**config.mk**
```make
export PLATFORM = ihp-sg13g2
export DESIGN_NAME = uart_tx_ser
export DESIGN_NICKNAME = d
export VERILOG_FILES = /design/src/rtl/uart_tx_ser.sv
export SDC_FILE = /design/constraint.sdc
export NUM_CORES = 1
export LEC_CHECK = 0
export BUFFER_PORTS_ARGS = -buffer_cell sg13g2_buf_2
export CAP_MARGIN = 0
export CORE_MARGIN = 25
export CORE_UTILIZATION = 50
export DETAILED_ROUTE_END_ITERATION = 8
export HOLD_SLACK_MARGIN = 0.06
export PLACE_DENSITY = 0.74
export SYNTH_ARGS = -nofsm -noshare
export SYNTH_HDL_FRONTEND = slang
export SYNTH_SLANG_ARGS = --single-unit
```
**constraint.sdc**
```tcl
create_clock -name clk -period 1.2 [get_ports clk]
set_input_delay 0.06 -clock clk [delete_from_list [all_inputs] [get_ports clk]]
set_output_delay 0.06 -clock clk [all_outputs]
set_load 0.01 [all_outputs]
```
**src/rtl/uart_tx_ser.sv**
```systemverilog
// Byte-serial UART transmitter: 8N1 frames, or 8E1 when UART_PARITY_EN is defined.
// Latency: line falls on the acceptance edge; tx_done pulses one cycle after the stop bit.
// Backpressure: tx_start is ignored while busy and during the DONE cycle.
module uart_tx_ser #(
  parameter int CLKS_PER_BIT = 434
) (
  input  logic       clk,
  input  logic       reset,
  input  logic       tx_start,
  input  logic [7:0] tx_data,
  output logic       tx_done,
  output logic       tx_busy,
  output logic       tx
);

  localparam int CW = $clog2(CLKS_PER_BIT);
  localparam logic [CW-1:0] CNT_MAX = CW'(CLKS_PER_BIT - 1);

  typedef enum logic [2:0] {
    S_IDLE,
    S_START,
    S_DATA,
`ifdef UART_PARITY_EN
    S_PARITY,
`endif
    S_STOP,
    S_DONE
  } state_t;

  state_t        state_q, state_d;
  logic [CW-1:0] cnt_q, cnt_d;
  logic [2:0]    bit_q, bit_d;
  logic [7:0]    shift_q, shift_d;
  logic          tx_q, tx_d;
  logic          tx_done_q, tx_done_d;
  logic          bit_end;
`ifdef UART_PARITY_EN
  logic          par_q, par_d;
`endif

  assign bit_end = (cnt_q == CNT_MAX);

  always_comb begin
    state_d = state_q;
    cnt_d   = cnt_q;
    bit_d   = bit_q;
    shift_d = shift_q;
`ifdef UART_PARITY_EN
    par_d   = par_q;
`endif
    case (state_q)
      S_IDLE: begin
        if (!tx_start) begin
          shift_d = tx_data;
`ifdef UART_PARITY_EN
          par_d   = ^tx_data;
`endif
          cnt_d   = '0;
          bit_d   = '0;
          state_d = S_START;
        end
      end
      S_START: begin
        if (bit_end) begin
          cnt_d   = '0;
          state_d = S_DATA;
        end else begin
          cnt_d = cnt_q + CW'(1);
        end
      end
      S_DATA: begin
        if (bit_end) begin
          cnt_d   = '0;
          shift_d = {1'b0, shift_q[7:1]};
          bit_d   = bit_q + 3'd1;
          if (bit_q == 3'd7) begin
`ifdef UART_PARITY_EN
            state_d = S_PARITY;
`else
            state_d = S_STOP;
`endif
          end
        end else begin
          cnt_d = cnt_q + CW'(1);
        end
      end
`ifdef UART_PARITY_EN
      S_PARITY: begin
        if (bit_end) begin
          cnt_d   = '0;
          state_d = S_STOP;
        end else begin
          cnt_d = cnt_q + CW'(1);
        end
      end
`endif
      S_STOP: begin
        if (bit_end) begin
          cnt_d   = '0;
          state_d = S_DONE;
        end else begin
          cnt_d = cnt_q + CW'(1);
        end
      end
      S_DONE:  state_d = S_IDLE;
      default: state_d = S_IDLE;
    endcase

    // Line and done are registered from the next state so they change on the same edge as it.
    case (state_d)
      S_START:  tx_d = 1'b0;
      S_DATA:   tx_d = shift_d[0];
`ifdef UART_PARITY_EN
      S_PARITY: tx_d = par_d;
`endif
      default:  tx_d = 1'b1;
    endcase
    tx_done_d = (state_d == S_DONE);
  end

  always_ff @(posedge clk) begin
    if (!reset) begin
      state_q   <= S_IDLE;
      cnt_q     <= '0;
      bit_q     <= '0;
      shift_q   <= '0;
      tx_q      <= 1'b1;
      tx_done_q <= 1'b0;
`ifdef UART_PARITY_EN
      par_q     <= 1'b0;
`endif
    end else begin
      state_q   <= state_d;
      cnt_q     <= cnt_d;
      bit_q     <= bit_d;
      shift_q   <= shift_d;
      tx_q      <= tx_d;
      tx_done_q <= tx_done_d;
`ifdef UART_PARITY_EN
      par_q     <= par_d;
`endif
    end
  end

  assign tx      = tx_q;
  assign tx_done = tx_done_q;
  assign tx_busy = (state_q != S_IDLE);

endmodule

```
==> impl_metrics.yaml, run 1 <==
power_and_ir_drop:
  powerDensity_nw_per_um2: 502.4
  p_leak_uw: 0.1038
  max-vdd-ir-drop_v: 0.002914
  total_power_uw: 1487
sta:
  relSlewSlack_pct: 91.88
  slew_violations: 0
  setup_viol_count_final: 0
  final_hold_viol_count: 0
  final.min_clock_period_ns: 1.127
  timing.final.crit_share_pct: 93.91
  worst_pin_slew_ns: 0.2035
  max_fanout_violation_count: 0
  final.hold.worst_slack_ns: 0.07775
  maxClockFrequency_mhz: 887.4
  max_clock_skew_ns: 0.007095
  finalSetupTns_ns: 0
critical_path:
  timing.critical_path.to_type: "flip-flop"
  crit_path_start_kind: "flip-flop"
  worst_setup_path_startpoint: "cnt_q[8]"
  r2r_start: "cnt_q[8]"
  worstSetupPathType: "flip-flop to flip-flop"
  required_ns: 1.30
  cp.arrival_ns: 1.22
  worst-path-max-fanout: 4
synth:
  postSynthAreaPerCell_um2: 15.46
  post_synth_mux_area_share_pct: 0
  synthesis.instances: 156
  dominant_combinational_cell_family_by_area_after_synthesis: "simple AND/OR/NAND/NOR gates"
  synth_ff_type: "dfrbpq_1"
  xor_xnor_fraction_of_synth_area_pct: 1.204
  synth.cell_area_um2: 2411
  yosysWarningCount: 1
  ys_seq_elements: 24
  synth_sequential_area_ratio_pct: 48.77
  synthesized_area_fraction_occupied_by_and_or_nand_nor_cells_pct: 28.22
  synth-compound-area-share_pct: 17.82
  synthDistinctLibCells: 28
  yosys-top-cells-count: "24 x dfrbpq_1, 18 x o21ai_1, 14 x a21oi_1, 14 x nand3_1, 13 x nor2_1"
  synthDominantCellAreaShare_pct: 48.77
  synth.most_common_cell: "dfrbpq_1"
  synthTopCellsByArea: "dfrbpq_1 49%, o21ai_1 6.8%, a21oi_1 5.3%"
  netlist.top_cell.by_area: "dfrbpq_1"
routing:
  route.metal4.wl_um: 236
  drt-pass1-iter-count: 4
  vias_per_cell: 6.036
  route.detailed.drc: 0
  drt-initial-drc-count: 83
  wirelength_um: 4500
  detailroute.via_count: 1328
  detail_route.wirelength.metal2_um: 2379
  final_antenna_net_count: 0
  wl_metal3_um: 1884
  wire_per_inst_um: 20.45
cts:
  cts-buffers-inserted: 5
  tritoncts: "built"
  ctsHtreeMaxLevel: 2
  clock_path_buffers: 2
  cts.clk_slew.worst_paths_ns: 0.07
  cts_sinks: 24
  insertion_delay_ns: 0.21
  cts_root_buffer: "buf_2"
final_layout:
  nNetsFinal: 233
  fraction_of_final_layout_cells_sized_beyond_drive_strength_1_pct: 12.73
  area.growth.synth_to_final_pct: 22.72
  n_fill_cell: 220
  antennaDiodeCount: 0
worst_hold_path:
  min_delay_worst_type: "input pin to flip-flop"
  worst_hold_startpoint: "tx_data[4]"
floorplan:
  area_of_the_die_um2: 14270
  core.rowCount: 17
  initial_core_utilization_pct: 54.67
  io_pins: 14
  floorplan.tapcells: 0
  vertical_die_dimension_um: 119.4
  fp.coreArea_um2: 4411
  die_w_um: 119.4
global_route:
  number_of_global_route_vias_before_repair: 1241
  global_route.usage.total_pct: 4.499
  first_pass_grt_wire_length_um: 7228
  grt_max_degree: 9
  antenna_found_initial: 0
  globalRoute.totalOverflow: 0
placement:
  finalWeightedCongestion: 0.4858
  dp_hpwl_um: 3544
  place.port_buffers: 13
run_status:
  run_status: "finished clean"
run:
  cap_violations: 0
[cells by family after synthesis]
group | after synthesis
compound gates | 44
xor+xnor | 2
buf+inv | 13
flops | 24
other cells | 1
simple gates | 72
[final timing paths]
kind                                   end  slack [ns]  cells past startpoint
worst min-delay path            shift_q[4]        0.08                      3
worst min register to register  shift_q[5]        0.30                      2
worst max-delay path              bit_q[2]        0.07                      7
worst max register to register    bit_q[2]        0.07                      7
[final cells by class]
type	instances	area (µm²)	area share [%]
Multi-Input combinational cell	118	1150	38.87
Tie cell	24	174.2	5.886
Inverter	6	32.66	1.104
Sequential cell	24	1179	39.85
Clock buffer	5	45.36	1.533
Timing Repair Buffer	43	377.4	12.75
[timing repair]
item | 4_1_cts | 5_1_grt
setup buffers | 0 | 6
resized for setup | 0 | 5
hold buffers | 2 | 2
endpoints found under the setup margin | 0 | 13
hold endpoints to repair | 3 | 2
[per-layer routing]
metal / track usage [%] / part of all wire [%] / vias to the layer above
Metal5: 0 / 0 / -
Metal4: 0.1653 / 5.2 / 0
Metal3: 6.758 / 42 / 46
Metal2: 11.67 / 53 / 590
Metal1: - / - / 692
[through the flow]
stage               util [%]  std cells  cell area, µm²  setup WS, ns
floorplan                  -        179            2578       0.07740
global placement       63.18        205            2787       0.09045
detailed placement     63.18        205            2787       0.04782
CTS                    64.95        212            2865       0.01565
global route           67.09        220            2959      -0.01026
finish                 67.09        220            2959       0.07305
[registers in the layout, indices dropped and copies added (netlist names)]
register / count
bit_q: 3
cnt_q: 9
shift_q: 8
state_q: 3
tx: 1
[cells in the final DEF (no fill, tap or decap), drive strengths merged]
master and n:
inv 6, a21o 1, xor2 1, xnor2 1
and4 4, a21oi 14, or2 2, nand4 5
o21ai 18, and3 1, nor4 2, a221oi 2
nor2b 5, nand2 9, dfrbpq 24, nor3 11
nor2 13, nand3 14, nand2b 2, or3 2
nand3b 1, tiehi 24, a22oi 9, dlygate4sd3 4
buf 44, and2 1
[critical path, cell delays in order, from the launching register on]
cell	delay, ns
dfrbpq_1	0.20
and3_2	0.16
and4_1	0.20
o21ai_1	0.13
buf_1	0.11
buf_1	0.07
o21ai_1	0.09
a21oi_1	0.07
[report_power, final]
| group | switching, µW | internal [µW] |
|---|---|---|
| registers | 9.48 | 1100 |
| clock network | 167 | 83.7 |
| logic | 73.7 | 52.9 |
No activity file was read; power rests on OpenSTA's default activity.
==> inputs of run 2 (changes only) <==
==> constraint.sdc (replaced) <==
create_clock -name clk -period 1.1 [get_ports clk]
set_input_delay 0.055 -clock clk [delete_from_list [all_inputs] [get_ports clk]]
set_output_delay 0.055 -clock clk [all_outputs]
set_load 0.01 [all_outputs]
==> run 2 against run 1 <==
Global-route usage up 0.35 points. Critical path depth decreased by 1. Final cell count increased by 3.2%. Clock power increased by 25%. Core utilization up 3.2 points. Combinational power up 20%. First-iteration DRC count up 34%. Sequential share of layout area down 1.5 points. Sequential cell count is the same. Power is 13% higher.
==> impl_metrics.yaml, run 2 (synthesis results as in run 1) <==
global_route:
  first_pass_grt_wire_length_um: 7934
  grt_max_degree: 9
  antenna_found_initial: 0
  global_route.usage.total_pct: 4.844
  globalRoute.totalOverflow: 0
  number_of_global_route_vias_before_repair: 1330
power_and_ir_drop:
  swShare_pct: 17.24
  p_leak_uw: 0.09467
  power_frac_comb_pct: 9.1
  power.share.clock_pct: 18.8
  internal_power_uw: 1390
  powerDensity_nw_per_um2: 541.6
  max-vdd-ir-drop_v: 0.004283
  power_switching_uw: 289.6
  power.share.sequential_pct: 72.2
placement:
  place.port_buffers: 13
  dpl.cell_count: 210
  dp_hpwl_um: 3560
  finalWeightedCongestion: 0.4858
worst_hold_path:
  worst_hold_startpoint: "tx_data[0]"
  holdPathStages: 3
  min_delay_worst_type: "input pin to flip-flop"
  min_delay_worst_endpoint: "shift_q[0]"
critical_path:
  crit_chain: "and3_2, and4_1, buf_8, nand3_1, a221oi_1, o21ai_1"
  rrSetupSlack_ns: 0.02
  worst-path-max-fanout: 7
  critical_path.max_stage_delay_ns: 0.21
  r2r_start: "cnt_q[4]"
  worstSetupPathType: "flip-flop to flip-flop"
  worstRegToRegCells: 6
  required_ns: 1.19
  timing.critical_path.to_type: "flip-flop"
  rr_endpoint: "tx"
  timing.critical_path.slowest_stage_cell: "dfrbpq_2"
  worst_setup_path_startpoint: "cnt_q[4]"
  cpLargestDelayFamily: "simple AND/OR/NAND/NOR gates"
  crit_buf_inv: 1
  cp.arrival_ns: 1.17
  crit_path_start_kind: "flip-flop"
floorplan:
  area_of_the_die_um2: 14270
  initial_core_utilization_pct: 54.67
  die_w_um: 119.4
  fp.coreArea_um2: 4411
  core.rowCount: 17
  vertical_die_dimension_um: 119.4
  floorplan.tapcells: 0
  io_pins: 14
cts:
  cts_sinks: 24
  cts-buffers-inserted: 5
  cts_root_buffer: "buf_2"
  cts.clk_slew.worst_paths_ns: 0.08
  tritoncts: "built"
  ctsHtreeMaxLevel: 2
  insertion_delay_ns: 0.21
  clock_path_buffers: 2
final_layout:
  final_util_pct: 70.30
  layout.cells.non_filler: 227
  mostFrequentLayoutCells: "25 x buf_1, 24 x tiehi, 22 x buf_2, 18 x o21ai_1, 16 x dfrbpq_1"
  top_register: "cnt_q"
  nNetsFinal: 237
  most_frequent_standard_cell_in_the_layout_excluding_fill_and_tap_cells: "buf_1"
  area_of_the_multi_input_gates_um2: 1170
  n_fill_cell: 223
  fraction_of_final_layout_cells_sized_beyond_drive_strength_1_pct: 18.94
  antennaDiodeCount: 0
  seqCellArea_um2: 1190
  area.growth.synth_to_final_pct: 28.59
  biggestRegsByFlops: "cnt_q: 9 flops, shift_q: 8 flops"
  largest_register_ff_count: 9
routing:
  route.metal4.wl_um: 216
  wirelength_um: 4877
  wl_metal3_um: 2050
  wire_per_inst_um: 21.48
  drt-initial-drc-count: 111
  detailroute.via_count: 1348
  detail_route.wirelength.metal2_um: 2610
  final_antenna_net_count: 0
  route.detailed.drc: 0
  vias_per_cell: 5.938
  drt-pass1-iter-count: 4
run:
  cap_violations: 0
sta:
  final.min_clock_period_ns: 1.078
  setup_viol_count_final: 0
  maxClockFrequency_mhz: 928.0
  max_clock_skew_ns: 0.008398
  final_hold_viol_count: 0
  rsz0062_at_grt: "true"
  timing.final.crit_share_pct: 97.97
  relSlewSlack_pct: 92.43
  worst_pin_slew_ns: 0.1899
  max_fanout_violation_count: 0
  slew_violations: 0
run_status:
  run_status: "finished clean"
[run 2: cell count changes in the layout (fill, tap and decap cells not counted), moves of 2 or more]
cell | before | now
buf_1 | 23 | 25
buf_8 | 0 | 3
dfrbpq_1 | 22 | 16
dfrbpq_2 | 2 | 8
nand2_1 | 9 | 7
nand2_2 | 0 | 2
[run 2: metrics by stage]
step / total power [µW] / hold slack (ns) / instance area, µm² / setup WS [ns] / TNS, ns
5_1_grt: 1741 / 0.06211 / 3101 / -0.08080 / -0.3729
4_1_cts: 1669 / 0.06068 / 3012 / 0.001521 / 0
2_1_floorplan: 1311 / 0.1834 / 2596 / 0.01136 / 0
3_3_place_gp: 1358 / 0.2373 / 2850 / 0.04345 / 0
3_5_place_dp: 1361 / 0.2615 / 2850 / -0.01163 / -0.01163
6_report: 1679 / 0.06555 / 3101 / 0.02238 / 0
[run 2: layout make-up]
cell class | count | share of cell area [%]
clock buffers | 8 | 2.165
inverters | 6 | 1.053
multi-input cells | 118 | 37.74
flip-flops and latches | 24 | 38.39
tie cells | 24 | 5.617
repair buffers | 47 | 15.04
[run 2: worst max-delay path by stage]
stage	end	cells after the start	slack, ns
floorplan	bit_q[2]	7	0.01
global placement	cnt_q[6]	4	0.04
detailed placement	tx	6	-0.01
CTS	shift_q[6]	6	0.002
global route	shift_q[6]	6	-0.08
finish	tx	6	0.02
[run 2: routing by layer]
metal	track usage, %	vias to the layer above	part of all wire (%)
Metal1	-	701	-
Metal2	12.43	595	54
Metal3	7.340	52	42
Metal4	0.2315	0	4.4
Metal5	0	-	0
[run 2: timing repair]
action,4_1_cts,5_1_grt
setup endpoints to repair,3,14
gates resized for setup,8,9
setup buffers,1,3
hold buffers,3,2
pin swaps,2,16
endpoints found under the hold margin,4,2
[run 2: tightest hold or removal path, stage by stage]
cell and delay (ns):
buf_2 0.06, a221oi_1 0.07, nor2_1 0.04
[run 2: power by group through the flow]
stage,clock network (µW),logic [µW],registers [µW]
floorplan,0,79.3,1230
detailed placement,0,127,1230
global route,363,168,1210
finish,315,152,1210
global placement,0,125,1230
CTS,322,135,1210
==> inputs of run 3 (changes only) <==
--- a/config.mk
+++ b/config.mk
@@ -7,11 +7,14 @@
 export LEC_CHECK = 0
 export BUFFER_PORTS_ARGS = -buffer_cell sg13g2_buf_2
 export CAP_MARGIN = 0
+export CELL_PAD_IN_SITES_DETAIL_PLACEMENT = 0
+export CELL_PAD_IN_SITES_GLOBAL_PLACEMENT = 2
 export CORE_MARGIN = 25
-export CORE_UTILIZATION = 50
+export CORE_UTILIZATION = 38
+export CTS_CLUSTER_SIZE = 5
 export DETAILED_ROUTE_END_ITERATION = 8
 export HOLD_SLACK_MARGIN = 0.06
-export PLACE_DENSITY = 0.74
+export PLACE_DENSITY = 0.83
 export SYNTH_ARGS = -nofsm -noshare
 export SYNTH_HDL_FRONTEND = slang
 export SYNTH_SLANG_ARGS = --single-unit
==> run 3 against run 2 <==
Non-clock buffer count rose by 4. Core utilization fell by 17 points. Critical path depth did not move. Worst setup slack got worse by 0.022 ns. Final cell count rose by 1.3%. Count of clock-buffer cells in the layout fell by 1. Global-route usage fell by 0.72 points. Power rose by 4.1%. Combinational power barely moved. Die area rose by 18%.
==> impl_metrics.yaml, run 3 (synthesis results as in run 1) <==
routing:
  wl_metal3_um: 2176
  detailroute.via_count: 1331
  final_antenna_net_count: 0
  detail_route.wirelength.metal2_um: 2670
  route.metal4.wl_um: 127
  vias_per_cell: 5.787
  wirelength_um: 4974
  drt-pass1-iter-count: 4
  route.detailed.drc: 0
  wire_per_inst_um: 21.63
  drt-initial-drc-count: 87
critical_path:
  worstSetupPathType: "flip-flop to flip-flop"
  timing.critical_path.slowest_stage_cell: "dfrbpq_1"
  worst_setup_path_startpoint: "state_q[2]"
  rr_endpoint: "tx"
  crit_buf_inv: 2
  crit_chain: "buf_1, nor4_1, buf_1, nor2b_1, a221oi_1, o21ai_1"
  required_ns: 1.18
  cpLargestDelayFamily: "buffers and inverters"
  rrSetupSlack_ns: 0.0003
  worst-path-max-fanout: 5
  worstRegToRegCells: 6
  critical_path.max_stage_delay_ns: 0.21
  r2r_start: "state_q[2]"
  cell_mode_on_critical_path: "buf_1"
  crit_path_start_kind: "flip-flop"
  cp.arrival_ns: 1.18
  timing.critical_path.to_type: "flip-flop"
sta:
  max_clock_skew_ns: 0.005638
  final.min_clock_period_ns: 1.100
  worst_pin_slew_ns: 0.1887
  final_hold_viol_count: 0
  worst_slack_ns: 0.0003098
  timing.final.crit_share_pct: 99.97
  slew_violations: 0
  setup_viol_count_final: 0
  rsz0062_at_grt: "true"
  maxClockFrequency_mhz: 909.3
  max_fanout_violation_count: 0
  relSlewSlack_pct: 92.47
cts:
  cts_root_buffer: "buf_4"
  tritoncts: "built"
  cts.clk_slew.worst_paths_ns: 0.05
  cts_sinks: 24
  ctsHtreeMaxLevel: 2
  clock_path_buffers: 2
  insertion_delay_ns: 0.19
  cts-buffers-inserted: 5
floorplan:
  io_pins: 14
  initial_core_utilization_pct: 40.27
  area_of_the_die_um2: 16810
  die_w_um: 129.7
  vertical_die_dimension_um: 129.7
  fp.coreArea_um2: 5988
  core.rowCount: 20
  floorplan.tapcells: 0
final_layout:
  fraction_of_final_layout_cells_sized_beyond_drive_strength_1_pct: 19.57
  layout.cells.non_filler: 230
  biggestRegsByFlops: "cnt_q: 9 flops, shift_q: 8 flops"
  largest_register_ff_count: 9
  design_area_um2: 3166
  antennaDiodeCount: 0
  mostFrequentLayoutCells: "24 x tiehi, 24 x buf_1, 20 x buf_2, 18 x o21ai_1, 18 x dfrbpq_1"
  nNetsFinal: 241
  final_util_pct: 52.88
  top_register: "cnt_q"
  area.growth.synth_to_final_pct: 31.30
run:
  cap_violations: 0
power_and_ir_drop:
  swShare_pct: 16.28
  max-vdd-ir-drop_v: 0.002957
  p_leak_uw: 0.1912
  internal_power_uw: 1463
  power.share.clock_pct: 21.6
  powerDensity_nw_per_um2: 552.0
  power_frac_comb_pct: 8.6
  power_switching_uw: 284.5
  power.share.sequential_pct: 69.8
global_route:
  globalRoute.totalOverflow: 0
  global_route.usage.total_pct: 4.124
  grt_max_degree: 9
  number_of_global_route_vias_before_repair: 1381
  antenna_found_initial: 0
  first_pass_grt_wire_length_um: 8100
placement:
  place.port_buffers: 13
  finalWeightedCongestion: 0.4609
  placement.cell_area_um2: 2919
  dp_hpwl_um: 3829
  dpl.cell_count: 218
  place_ws_ns: -0.04168
worst_hold_path:
  min_delay_worst_type: "input pin to flip-flop"
  holdPathStages: 3
  worst_hold_startpoint: "tx_data[5]"
  min_delay_worst_endpoint: "shift_q[5]"
run_status:
  run_status: "finished clean"
==> run 3: how the worst max path moves through the flow <==
| stage | to | slack, ns | depth (start not counted) |
|---|---|---|---|
| after floorplan | bit_q[2] | 0.01 | 7 |
| after global routing | tx | -0.07 | 6 |
| after CTS | tx | 0.003 | 6 |
| after detailed placement | shift_q[2] | -0.04 | 6 |
| final | tx | 0.0003 | 6 |
| after global placement | tx | -0.03 | 6 |
==> run 3: layout make-up <==
class                   count  area [µm²]
clock buffers               7       87.09
inverters                   6       32.66
tie cells                  24       174.2
repair buffers             51       529.8
fillers                   349        2821
multi-input cells         118        1156
flip-flops and latches     24        1187
==> run 3: metal layers <==
metal	part of all wire [%]	GRT usage (%)
Metal4	2.6	0
Metal5	0	0
Metal3	44	6.554
Metal2	54	10.36
==> run 3: power by group through the flow <==
stage	combinational [µW]	sequential (µW)	clock, µW
floorplan	79.3	1230	0
global placement	131	1230	0
detailed placement	133	1230	0
CTS	142	1220	396
global route	169	1220	428
finish	151	1220	377
==> run 3: repair_timing <==
item                                    CTS  global route
endpoints found under the setup margin    9            21
gates resized for setup                   2            18
cloned                                    0             0
pin swaps                                 3            10
hold buffers                              2             0
setup buffers                             2             1
endpoints found under the hold margin     2             0
==> run 3: per-stage QoR <==
stage | TNS, ns | hold slack, ns | total power [µW]
finish | 0 | 0.08681 | 1748
detailed placement | -0.2211 | 0.2563 | 1367
global route | -0.3135 | 0.07817 | 1815
CTS | 0 | 0.07528 | 1755
floorplan | 0 | 0.1834 | 1311
global placement | -0.02765 | 0.2552 | 1364
==> run 3: worst reg2reg max path: stages (launching register included) <==
cell      delay, ns
dfrbpq_1       0.21
buf_1          0.11
nor4_1         0.16
buf_1          0.16
nor2b_1        0.07
a221oi_1       0.19
o21ai_1        0.08
